===== src/rtl/data_debounce_pkg.sv =====
// Shared definitions for the data_debounce block: FSM state encoding and
// default sizing of the stability counter.
package data_debounce_pkg;

   localparam int DEF_STABLE_CYCLES = 4;
   localparam int DEF_CNT_W         = 16;

   // Bit 1 is the accepted level, bit 0 marks a candidate change being counted.
   typedef enum logic [1:0] {
      IDLE_LOW  = 2'b00,
      CHK_HIGH  = 2'b01,
      IDLE_HIGH = 2'b10,
      CHK_LOW   = 2'b11
   } state_t;

endpackage


===== src/rtl/sync_2ff.sv =====
// Two-flop synchronizer for a single asynchronous level; both flops clear to 0.
module sync_2ff (
   input  logic clk,
   input  logic rst_n,
   input  logic d,
   output logic q
);

   logic s1;

   // Metastability filter: first flop may go metastable, second settles it.
   always_ff @(posedge clk or negedge rst_n) begin
      if (!rst_n) begin
         s1 <= 1'b0;
         q  <= 1'b0;
      end else begin
         s1 <= d;
         q  <= s1;
      end
   end

endmodule


===== src/rtl/data_debounce.sv =====
// Debouncer: synchronizes a raw level, accepts a new level only after it has
// been held for STABLE_CYCLES consecutive synchronized samples, and emits
// one-cycle rise/fall pulses on each accepted change.
module data_debounce
   import data_debounce_pkg::*;
#(
   parameter int STABLE_CYCLES = DEF_STABLE_CYCLES,
   parameter int CNT_W         = DEF_CNT_W
) (
   input  logic clk,
   input  logic rst_n,
   input  logic data,
   output logic outq,
   output logic rise,
   output logic fall,
   output logic busy
);

   if (STABLE_CYCLES < 2) begin : g_bad_stable
      $error("data_debounce: STABLE_CYCLES must be at least 2");
   end
   if ($clog2(STABLE_CYCLES + 1) > CNT_W) begin : g_bad_cnt_w
      $error("data_debounce: CNT_W too narrow to hold STABLE_CYCLES");
   end

   localparam logic [CNT_W-1:0] CNT_ONE  = CNT_W'(1);
   localparam logic [CNT_W-1:0] CNT_LAST = CNT_W'(STABLE_CYCLES - 1);

   logic             s2;
   state_t           state, state_nxt;
   logic [CNT_W-1:0] cnt, cnt_nxt;
   logic             rise_nxt, fall_nxt;

   sync_2ff u_sync (
      .clk   (clk),
      .rst_n (rst_n),
      .d     (data),
      .q     (s2)
   );

   // Level and busy are pure decodes of the state flops, so no input reaches
   // an output without passing through a register.
   assign outq = (state == IDLE_HIGH) || (state == CHK_LOW);
   assign busy = (state == CHK_HIGH)  || (state == CHK_LOW);

   // State, counter and pulse registers.
   always_ff @(posedge clk or negedge rst_n) begin
      if (!rst_n) begin
         state <= IDLE_LOW;
         cnt   <= '0;
         rise  <= 1'b0;
         fall  <= 1'b0;
      end else begin
         state <= state_nxt;
         cnt   <= cnt_nxt;
         rise  <= rise_nxt;
         fall  <= fall_nxt;
      end
   end

   // Next-state logic: count consecutive differing samples, commit on the last
   // one, fall back to the current level on any bounce.
   always_comb begin
      state_nxt = state;
      cnt_nxt   = '0;
      rise_nxt  = 1'b0;
      fall_nxt  = 1'b0;
      case (state)
         IDLE_LOW: begin
            if (s2) begin
               state_nxt = CHK_HIGH;
               cnt_nxt   = CNT_ONE;
            end
         end
         IDLE_HIGH: begin
            if (!s2) begin
               state_nxt = CHK_LOW;
               cnt_nxt   = CNT_ONE;
            end
         end
         CHK_HIGH: begin
            if (!s2) begin
               state_nxt = IDLE_LOW;
            end else if (cnt == CNT_LAST) begin
               state_nxt = IDLE_HIGH;
               rise_nxt  = 1'b1;
            end else begin
               cnt_nxt = cnt + CNT_ONE;
            end
         end
         CHK_LOW: begin
            if (s2) begin
               state_nxt = IDLE_HIGH;
            end else if (cnt == CNT_LAST) begin
               state_nxt = IDLE_LOW;
               fall_nxt  = 1'b1;
            end else begin
               cnt_nxt = cnt + CNT_ONE;
            end
         end
         default: begin
            state_nxt = IDLE_LOW;
         end
      endcase
   end

endmodule

===== config.mk =====
export PLATFORM = asap7
export DESIGN_NAME = data_debounce
export DESIGN_NICKNAME = d
export VERILOG_FILES = /design/src/rtl/data_debounce_pkg.sv /design/src/rtl/sync_2ff.sv /design/src/rtl/data_debounce.sv
export SDC_FILE = /design/constraint.sdc
export NUM_CORES = 1
export LEC_CHECK = 0
export ABC_AREA = 0
export BUFFER_PORTS_ARGS = -buffer_cell BUFx2_ASAP7_75t_R
export CORE_MARGIN = 1.5
export CORE_UTILIZATION = 25
export CORNER = TC
export DETAILED_ROUTE_END_ITERATION = 16
export RECOVER_POWER = 100
export SYNTH_ARGS = -nofsm -noshare
export SYNTH_HDL_FRONTEND = slang
export SYNTH_SLANG_ARGS = --single-unit

===== constraint.sdc =====
# times in ps, capacitances in fF
create_clock -name clk -period 430 [get_ports clk]
set_input_delay 21.5 -clock clk [delete_from_list [all_inputs] [get_ports clk]]
set_output_delay 21.5 -clock clk [all_outputs]
set_load 1 [all_outputs]

Yosys cells after proc, flatten, opt, wreduce, memory -nomap -nowiden
Index checks and enable logic that the tools add are counted.
Operators by class
  div/mod/pow operators: 0
  reductions and logical operators: 4
  bitwise operators: 0
  shift operators: 0
  $add $sub $neg: 1
  $mul: 0
  $lt $le $gt $ge: 0
  mux-type cells: 18
  equal/unequal tests: 8
Operators with widths (count)
  16-bit case mux with 4 select lines: 1
  16-bit 2-to-1 mux: 3
  16-bit by 1-bit adder with 16-bit output (second input constant): 1
  16-bit by 2-bit equality test with 1-bit output (second input constant): 1
  2-bit 2-to-1 mux: 6
  2-bit case mux with 4 select lines: 1
  1-bit 2-to-1 mux: 7
  2-bit equality test (second input constant): 2
  4-bit AND reduction: 1
  3-bit by 1-bit inequality test with 1-bit output (second input constant): 1
  3-bit inequality test (second input constant): 1
  2-bit by 1-bit equality test with 1-bit output (second input constant): 1
  2-bit logical NOT: 1
  1-bit logical OR: 2
  2-bit by 1-bit inequality test with 1-bit output (second input constant): 1
  2-bit inequality test (second input constant): 1
Storage, ports and cells
  memory bits (writable): 0
  flip-flop bits (word level): 22
  bits in read-only memories: 0
  input port bits: 3
  memories: 0
  output and inout bits: 4
  latch bits: 0
  logic and storage cells: 37

Longest topological paths before layout
Gate-level depths: netlist of run 1.
  depth after elaboration: 4
  gate-level depth with buffers: 5
  depth with buffers taken out: 4

Hierarchy
From an unflattened synthesis of run 1, not the netlist that was laid out.
Unflattened totals
  cell total of the unflattened synthesis: 98
  area total of the unflattened synthesis: 16.155 um2
Modules (own cells, without submodules)
  data_debounce: cells an instance 93, area an instance 15.207 um2, seq. area each 7.582 um2, times used 1
  sync_2ff: cells an instance 5, area an instance 0.948 um2, seq. area each 0.758 um2, times used 1

Worst setup path after synthesis of run 1
OpenSTA, ideal clock, no wires.
  kind: register -> register
  start: reg cnt[1]
  end: reg cnt[9]
  path buffers: 1
  arrival: 263.6 ps
  clock period less this slack: 282.2 ps
  library setup time: 18.5 ps
  cell stages (with the launch flop): 6
  slack: 147.8 ps
  cell sequence: DFFASRHQNx1 OR5x1 OR5x1 BUFx6f XOR2x2 AND2x4
On the way
  word-level cells in the longest chain between the ends: 4
  elaborated cells on any way between the ends: 6
  those cells by class: add/sub: 1; eq/ne: 1; mux: 4
RTL lines
  from (decl): RTL line data_debounce.sv:31  | logic [CNT_W-1:0] cnt, cnt_nxt;
  from (signal assigned): RTL line data_debounce.sv:55  | cnt <= cnt_nxt;
  16-bit by 1-bit adder with 16-bit output or 16-bit by 2-bit equality test with 1-bit output (tied branches)
  16-bit 2-to-1 mux (*): RTL line data_debounce.sv:84, data_debounce.sv:94
  16-bit 2-to-1 mux, on equally long branches: RTL line data_debounce.sv:92, data_debounce.sv:82
  16-bit case mux with 4 select lines (*): RTL line data_debounce.sv:68  | case (state)
  via cnt_nxt[9]: RTL line data_debounce.sv:31
Mark *: on every way through the listed nets, which the timed path passes. The rest lies on a longest branch.
A chain may end at the register's enable or synchronous reset.

Worst setup path in the final report of run 1
Ends and elaborated chain as after synthesis.

==> results of run 1 <==
layer usage:
layer | routed length, µm | part of all wire | track usage | vias up
M1 | - | - | - | 367
M2 | 91 | 0.40 | 0.0549 | 528
M3 | 119 | 0.52 | 0.0544 | 24
M4 | 6 | 0.026 | 0.00319 | 10
M5 | 9 | 0.040 | 0.0147 | 0
M6 | 0 | 0 | 0 | 0
M7 | 0 | 0 | 0 | -
worst max-delay path: cells and delay by family (launching register included):
| kind | cells | cell delay [ps] |
|---|---|---|
| DFF | 1 | 81 |
| and+or+nand+nor | 3 | 164 |
| xor gates and xnor gates | 1 | 45 |
report_power, final:
part / internal [mW] / switching (mW) / leakage (nW)
logic: 0.0165 / 0.0199 / 7.48
clock network: 0.00732 / 0.0170 / 0.205
registers: 0.0477 / 0.00872 / 3.28
total: 0.0714 / 0.0456 / 11.0
cell type report:
| cell class | count | area share |
|---|---|---|
| clock buffers | 3 | 0.0118 |
| inverters | 7 | 0.0166 |
| multi-input cells | 60 | 0.340 |
| flip-flops and latches | 22 | 0.452 |
| well taps | 56 | 0.0885 |
| tie cells | 22 | 0.0521 |
| repair buffers | 10 | 0.0395 |
Yosys cell counts, drive strengths merged (2+ instances only):
| cell | instances |
|---|---|
| OAI21 | 7 |
| AND3 | 10 |
| BUF | 3 |
| OR3 | 5 |
| OR5 | 4 |
| AND2 | 2 |
| DFFASRHQN | 22 |
| OR2 | 3 |
| INV | 7 |
| OA211 | 5 |
| XOR2 | 2 |
| AND4 | 2 |
| NOR2 | 2 |
| NAND2 | 10 |
| OA21 | 2 |
| OR4 | 3 |
stage by stage:
step	instance area, µm²	worst slack, ps	hold WS (ps)	std cells	util
2_1_floorplan	16.2	148	0.337	114	-
3_3_place_gp	17.9	134	27.1	173	0.305
3_5_place_dp	17.9	131	27.2	173	0.305
4_1_cts	18.5	124	2.00	180	0.314
5_1_grt	18.5	118	0.718	180	0.314
6_report	18.5	124	4.00	180	0.314
cells by family (layout without fill, tap and decap cells):
group / Yosys count / in the layout / share of synthesized area
AND/OR/NAND/NOR: 42 / 42 / 0.263
flip-flops: 22 / 22 / 0.546
AO/OA/AOI/OAI: 15 / 15 / 0.117
buffers and inverters: 10 / 20 / 0.0401
XOR/XNOR: 3 / 3 / 0.0315
other: 1 / 22 / 0.00287
flip-flops by register name, summed over array words and instances (netlist names):
register	count
u_sync.s1	1
state	2
fall	1
u_sync.q	1
rise	1
cnt	16
worst min path at each step:
stage / startpoint / endpoint / slack, ps / cells past startpoint
6_report: data / u_sync.s1 / 4 / 3
5_1_grt: data / u_sync.s1 / 0.7 / 3
4_1_cts: data / u_sync.s1 / 2 / 3
3_5_place_dp: data / u_sync.s1 / 27 / 1
3_3_place_gp: data / u_sync.s1 / 27 / 1
2_1_floorplan: rst_n / cnt[0] / 0.3 / 0
timing repair:
item                      4_1_cts  5_1_grt
hold buffers                    4        0
setup buffers                   0        0
hold endpoints to repair       23        0
==> summary.txt, run 1 <==
Footprint of the multi-input gates -> 6.27 µm²
Final hold vios -> 0
R2R setup slack -> 124 ps
Most frequent cells in the layout -> DFFASRHQNx1 (22), TIEHIx1 (22), BUFx2 (13), NAND2x1 (10), AND3x1 (9)
Ports -> 7
Largest net degree at the start of global routing -> 23
DP HPWL -> 173 µm
Final Max Slew Viols -> 0
Final ANT Viol Nets -> 0
Worst R2R Path Depth -> 4
Post-CTS sizing -> 0
Startpoint Class -> flip-flop
RSZ-0062 raised after global routing -> no
Total power -> 0.117 mW
Worst setup endpoint -> cnt[9]
GRT Total Usage -> 0.0262
Reg area -> 8.34 µm²
Core Area -> 58.8 µm²
Clk Tree Root Cell -> BUFx2
Hold Path Class -> input pin to flip-flop
Cell taking the most area after synthesis -> DFFASRHQNx1
Cells after synthesis -> 93
Synth async-reset ratio -> 1.00
Wirelength per Cell -> 1.26 µm
Num rows -> 28
Synth cell types -> 24
Die ar. -> 117 µm²
Final period utilization -> 0.711
Final setup TNS -> 0 ps
Die Wd -> 10.8 µm
YS warnings -> 1
Reg2reg end -> cnt[9]
Vias in the first global route -> 884
Reg-to-Reg Start -> cnt[1]
Fmax -> 3.27 GHz
Area Overhead vs Synth -> 20.9%
CTS sink count -> 22
CP cell instances -> OR5x1, OR5x1, XOR2x2, AND2x4
CP dominant cell by count -> OR5x1
Avg Synthesized Cell Area -> 0.164 µm²
Final setup fails -> 0
CP max-delay cell -> DFFASRHQNx1
Max Fanout on Critical Path -> 7
Crit. End Element -> flip-flop
Nets -> 129
Peak supply drop -> 1.61 mV
Arrival @ worst endpoint -> 338 ps
Fillers -> 283
Port bufs -> 6
Die H -> 10.8 µm
LEAKAGE -> 11.0 nW
PwrDens -> 6340 mW/mm²
Num CTS Buffers -> 3
Final Skew -> 3.81 ps
H-tree levels -> 1
Clk slew on worst S/H paths -> 34 ps
Worst Max-Slew Pin Slew -> 91.3 ps
Critical path startpoint -> cnt[1]
Starting Density -> 0.260
Worst skew pair latency -> 47 ps
Ant diodes -> 0
DR vias/cell -> 5.16
Netlist Area Pre-Place -> 15.3 µm²
Req. time, crit path -> 462 ps
Total Wirelength -> 227 µm
Setup Crit Path Kind -> flip-flop to flip-flop
DRC errors left -> 0
First-pass GRT wire length -> 393 µm
Largest cells by area after synthesis -> DFFASRHQNx1 (55%), NAND2x1 (5.7%), OAI21x1 (5.3%), AND3x1 (5.2%), OA211x2 (3.8%)
Post-synth top area share -> 0.546
Final Wtd Congestion -> 0.492
Status -> complete, no violations
DR vias -> 929
# Max-Cap Violations -> 0
#FFs+latches synth -> 22
Max_slew headroom -> 0.715
Share of layout cells above drive strength 1 -> 0.234
Grt ovf -> 0
Clock Tree Buf Depth -> 2
DR pass1 iterations -> 2
Commonest register cell after synthesis -> DFFASRHQNx1
Sequential share of the synthesized area -> 0.546
TritonCTS clock tree -> done
Initial DRC count -> 15
Max stage delay on crit path -> 81 ps
Tmin final -> 306 ps
No activity file was read; power rests on OpenSTA's default activity.
==> run 2: changes to the inputs <==
- ABC_AREA: 0 -> 1
- clock period: 430 -> 315 ps (I/O delays scaled with it)
==> summary.txt, run 2 <==
Status -> complete, no violations
Die H -> 11.8 µm (+9.1%)
Num CTS Buffers -> 3 (unchanged)
DR vias -> 1158 (+25%)
Avg Synthesized Cell Area -> 0.140 µm² (-15%)
Synth cell types -> 19 (-21%)
Largest cells by area after synthesis -> DFFASRHQNx1 (43%), NAND2x1 (13%), NOR2x1 (11%), NAND3x1 (4.1%), XOR2x2 (4.1%)
DR vias/cell -> 4.83 (-6.5%)
Leading cell type in the layout, fill and taps excluded -> NAND2x1
Nets -> 180 (+40%)
Req. time, crit path -> 346 ps (-116 ps)
Core Area -> 75.6 µm² (+29%)
DP HPWL -> 232 µm (+35%)
# Max-Cap Violations -> 0 (unchanged)
Setup Crit Path Kind -> flip-flop to flip-flop
Final period utilization -> 0.896 (+0.185)
Vias in the first global route -> 1097 (+24%)
Tmin final -> 282 ps (-23.7 ps)
Num rows -> 32 (+14%)
Clk Tree Root Cell -> BUFx2
Max_slew headroom -> 0.658 (-0.0565)
Final setup fails -> 0 (unchanged)
Most common cell in the synthesized netlist -> NAND2x1
Ports -> 7 (unchanged)
CTS sink count -> 22 (unchanged)
Worst Max-Slew Pin Slew -> 109 ps (+18.1 ps)
Most frequent cells in the layout -> NAND2x1 (29), NOR2x1 (26), DFFASRHQNx1 (22), TIEHIx1 (22), INVx1 (18)
Area Overhead vs Synth -> 20.5%
Max reg flops -> 16 (unchanged)
Final Wtd Congestion -> 0.535 (+8.8%)
Arrival @ worst endpoint -> 313 ps (-24 ps)
LEAKAGE -> 14.7 nW (+34%)
DRC errors left -> 0 (unchanged)
Clock power frac -> 0.245 (+0.037)
Largest regs -> cnt x16, state x2
Worst skew pair latency -> 49 ps (+3 ps)
Dpl cells -> 231 (+34%)
Switching part of the total -> 0.438 (+0.0488)
Clk slew on worst S/H paths -> 40 ps (+5 ps)
Wirelength per Cell -> 1.27 µm (+0.77%)
Share of layout cells above drive strength 1 -> 0.205 (-0.0293)
GRT Total Usage -> 0.0287 (+0.00254)
Finished Layout Cells -> 240 (+33%)
Fmax -> 3.54 GHz (+8.4%)
Total Wirelength -> 305 µm (+34%)
Netlist Area Pre-Place -> 19.4 µm² (+27%)
Final ANT Viol Nets -> 0 (unchanged)
Sequential share of power -> 0.381 (-0.101)
Ant diodes -> 0 (unchanged)
Clock Tree Buf Depth -> 2 (unchanged)
Die Wd -> 11.8 µm (+9.1%)
Final setup TNS -> 0 ps (unchanged)
Synth cell count leaders -> NAND2x1 (28), NOR2x1 (24), DFFASRHQNx1 (22)
Final hold vios -> 0 (unchanged)
Gate power share -> 0.373 (+0.062)
Grt ovf -> 0 (unchanged)
RSZ-0062 raised after global routing -> no
Postcts setup bufs -> 0 (unchanged)
Total power -> 0.190 mW (+62%)
Final Skew -> 5.05 ps (+1.24 ps)
Port bufs -> 6 (unchanged)
# hold bufs at CTS -> 5 (+1)
Cell taking the most area after synthesis -> DFFASRHQNx1
First-pass GRT wire length -> 497 µm (+26%)
Startpoint Class -> flip-flop
Initial DRC count -> 24 (+9)
Starting Density -> 0.256 (-0.00350)
Largest net degree at the start of global routing -> 23 (unchanged)
Post-CTS sizing -> 0 (unchanged)
Peak supply drop -> 1.84 mV (+14%)
Sequential share of the synthesized area -> 0.431 (-0.116)
Most flops, register -> cnt
Sw power -> 0.0832 mW (+82%)
PwrDens -> 8140 mW/mm² (+28%)
DR pass1 iterations -> 2 (unchanged)
Commonest register cell after synthesis -> DFFASRHQNx1
YS warnings -> 1 (unchanged)
Synth async-reset ratio -> 1.00 (unchanged)
Cells after synthesis -> 138 (+48%)
#FFs+latches synth -> 22 (unchanged)
Crit. End Element -> flip-flop
H-tree levels -> 1 (unchanged)
Die ar. -> 139 µm² (+19%)
Hold Path Class -> input pin to asynchronous set/reset pin
Final Max Slew Viols -> 0 (unchanged)
Post-synth top area share -> 0.431 (-0.116)
TritonCTS clock tree -> done
Max Fanout on Critical Path -> 10 (+3)
Internal -> 0.107 mW (+49%)
-- run 2: cell types whose count changed in the layout (fill, tap and decap cells not counted), sizes merged, moves of 6 or more --
| cell | previous run | this run |
|---|---|---|
| AND2 | 2 | 8 |
| AND3 | 10 | 3 |
| AOI21 | 0 | 6 |
| INV | 7 | 19 |
| NAND2 | 10 | 31 |
| NOR2 | 2 | 26 |
-- run 2: worst paths after layout --
check | start | end | slack [ps] | cells after the start
hold reg to reg | u_sync.s1 | u_sync.q | 45 | 1
setup reg to reg | cnt[0] | cnt[13] | 33 | 6
max in group asynchronous | rst_n | cnt[14] | 283 | 3
setup / recovery | cnt[0] | cnt[13] | 33 | 6
hold / removal | rst_n | cnt[2] | 5 | 3
min in group clk | data | u_sync.s1 | 11 | 4
-- run 2: cell families after synthesis --
logic type | synth area share
AO/OA/AOI/OAI | 0.0738
buffers and inverters | 0.0467
XOR/XNOR | 0.0497
other | 0.00226
flip-flops | 0.431
AND/OR/NAND/NOR | 0.397
-- run 2: worst max-delay path: stages, from the launching register on --
cell         delay [ps]
DFFASRHQNx1          75
NOR2x1               42
NAND2x2              24
NOR2x1               20
AOI21x1              56
INVx5                28
AOI21x1              18
-- run 2: power by group through the flow --
stage	Clock [mW]	Sequential, mW	Combinational [mW]
final	0.0466	0.0724	0.0709
after global placement	0	0.0761	0.0743
after global routing	0.0502	0.0730	0.0761
after CTS	0.0476	0.0741	0.0757
after floorplan	0	0.0752	0.0614
after detailed placement	0	0.0762	0.0743
-- run 2: layer usage --
layer / routed length, µm / track usage / up-vias
M1: - / - / 472
M2: 136 / 0.0665 / 648
M3: 151 / 0.0552 / 31
M4: 12 / 0.00926 / 7
M5: 5 / 0.00954 / 0
M6: 0 / 0 / 0
M7: 0 / 0 / -
-- run 2: layout make-up --
cell class	count	area, µm²
flip-flops and latches	22	8.34
repair buffers	13	0.977
fillers	374	52.3
inverters	19	0.889
clock buffers	4	0.394
tie cells	22	0.962
multi-input cells	96	9.90
well taps	64	1.87
-- run 2: per-stage QoR --
stage / util / instance area [µm²] / setup slack [ps] / hold slack [ps]
2_1_floorplan: - / 20.3 / 64.5 / -5.41
3_3_place_gp: 0.301 / 22.8 / 40.4 / 21.3
5_1_grt: 0.309 / 23.3 / 19.8 / 6.50
4_1_cts: 0.311 / 23.5 / 35.4 / 6.73
3_5_place_dp: 0.301 / 22.8 / 38.0 / 21.2
6_report: 0.309 / 23.3 / 32.8 / 5.46
==> run 3: changes to the inputs <==
- CORE_UTILIZATION: 25 -> 45
==> summary.txt, run 3 (synthesis gave the netlist of run 2 again) <==
Status -> complete, no violations
Most flops, register -> cnt
Die Wd -> 9.56 µm (-19%)
Post-Place Worst Slack -> 43.7 ps (+5.67 ps)
Largest net degree at the start of global routing -> 23 (unchanged)
Hold Path Class -> input pin to asynchronous set/reset pin
GRT Total Usage -> 0.0434 (+0.0146)
Area Overhead vs Synth -> 17.5%
Clk Tree Root Cell -> BUFx2
Largest regs -> cnt x16, state x2
# Max-Cap Violations -> 0 (unchanged)
Fmax -> 3.51 GHz (-1.1%)
Initial DRC count -> 10 (-58%)
Startpoint Class -> flip-flop
Leading cell type in the layout, fill and taps excluded -> NAND2x1
DR vias -> 1149 (-0.78%)
Port bufs -> 6 (unchanged)
Most frequent cells in the layout -> NAND2x1 (28), NOR2x1 (26), DFFASRHQNx1 (22), TIEHIx1 (22), INVx1 (18)
Share of layout cells above drive strength 1 -> 0.210 (+0.00568)
DP HPWL -> 240 µm (+3.3%)
RSZ-0062 raised after global routing -> no
Area after DPL -> 22.2 µm² (-2.3%)
Tmin final -> 285 ps (+3.04 ps)
Design area -> 22.8 µm² (-2.4%)
CTS sink count -> 22 (unchanged)
Vias in the first global route -> 1110 (+1.2%)
Final worst slack -> 29.8 ps (-3.04 ps)
Wirelength per Cell -> 1.34 µm (+5.6%)
Max reg flops -> 16 (unchanged)
Final period utilization -> 0.905 (+0.00966)
Core Area -> 40.6 µm² (-46%)
Die H -> 9.56 µm (-19%)
Clock Tree Buf Depth -> 2 (unchanged)
Fillers -> 228 (-39%)
Final setup fails -> 0 (unchanged)
Final Skew -> 5.47 ps (+0.414 ps)
Ant diodes -> 0 (unchanged)
Num rows -> 23 (-28%)
DRC errors left -> 0 (unchanged)
Final Wtd Congestion -> 0.494 (-7.7%)
Final hold vios -> 0 (unchanged)
Setup Crit Path Kind -> flip-flop to flip-flop
Peak supply drop -> 1.97 mV (+7.1%)
Die ar. -> 91.4 µm² (-34%)
LEAKAGE -> 14.6 nW (-0.76%)
Max_slew headroom -> 0.681 (+0.0225)
Total Wirelength -> 298 µm (-2.3%)
Grt ovf -> 0 (unchanged)
TritonCTS clock tree -> done
Crit. End Element -> flip-flop
Nets -> 180 (unchanged)
Final ANT Viol Nets -> 0 (unchanged)
Final setup TNS -> 0 ps (unchanged)
First-pass GRT wire length -> 500 µm (+0.60%)
H-tree levels -> 1 (unchanged)
Worst skew pair latency -> 50 ps (about the same)
DR pass1 iterations -> 3 (+1)
Req. time, crit path -> 345 ps (about the same)
DR vias/cell -> 5.18 (+7.3%)
Max Fanout on Critical Path -> 10 (unchanged)
Clk slew on worst S/H paths -> 41 ps (+2 ps)
Starting Density -> 0.477 (+0.221)
Reg area -> 8.34 µm² (unchanged)
Arrival @ worst endpoint -> 315 ps (+2 ps)
Num CTS Buffers -> 3 (unchanged)
Ports -> 7 (unchanged)
Footprint of the multi-input gates -> 9.96 µm² (+0.59%)
Final Max Slew Viols -> 0 (unchanged)
PwrDens -> 8070 mW/mm² (-0.82%)
Worst Max-Slew Pin Slew -> 102 ps (-7.19 ps)
## run 3: cell count changes in the layout (fill, tap and decap cells not counted), sizes merged
cell	previous run	this run
INV	19	20
BUF	17	16
## run 3: worst paths after layout
path / from / end / cells past startpoint / slack (ps)
setup / recovery: cnt[0] / cnt[13] / 6 / 30
hold / removal: rst_n / fall / 3 / 2
setup reg to reg: cnt[0] / cnt[13] / 6 / 30
hold reg to reg: u_sync.s1 / u_sync.q / 1 / 45
max in group asynchronous: rst_n / cnt[6] / 3 / 284
min in group clk: data / u_sync.s1 / 4 / 9
## run 3: layout make-up
type | count | area share
clock buffers | 3 | 0.00961
clock inverters | 1 | 0.00320
inverters | 19 | 0.0391
multi-input cells | 96 | 0.438
flip-flops and latches | 22 | 0.366
well taps | 46 | 0.0589
tie cells | 22 | 0.0423
repair buffers | 13 | 0.0429
## run 3: per-stage QoR
stage / util / power, mW / instances / hold slack [ps]
2_1_floorplan: - / 0.137 / 159 / -5.41
3_3_place_gp: 0.548 / 0.149 / 213 / 21.1
3_5_place_dp: 0.548 / 0.150 / 213 / 21.5
4_1_cts: 0.564 / 0.188 / 222 / 2.55
5_1_grt: 0.561 / 0.192 / 222 / 3.84
6_report: 0.561 / 0.184 / 222 / 1.57
## run 3: worst max-delay path: stages, from the launching register on
cell,delay (ps)
DFFASRHQNx1,76
NOR2x1,41
NAND2x2,24
NOR2x1,20
AOI21x1,53
INVx5,28
AOI21x1,20
## run 3: timing repair
item | 4_1_cts | 5_1_grt
gates resized for setup | 0 | 0
hold endpoints to repair | 23 | 0
setup buffers | 0 | 0
hold buffers | 5 | 0
## run 3: where the power goes
part | switching (mW) | leakage (nW) | internal (mW)
Clock | 0.0267 | 0.281 | 0.0113
Combinational | 0.0498 | 11.0 | 0.0235
Sequential | 0.00895 | 3.27 | 0.0634
Total | 0.0855 | 14.6 | 0.0982
## run 3: layer usage
layer / track usage / wire length, µm
M2: 0.0949 / 119
M3: 0.0917 / 158
M4: 0.0100 / 14
M5: 0.0128 / 4
M6: 0 / 0
M7: 0 / 0
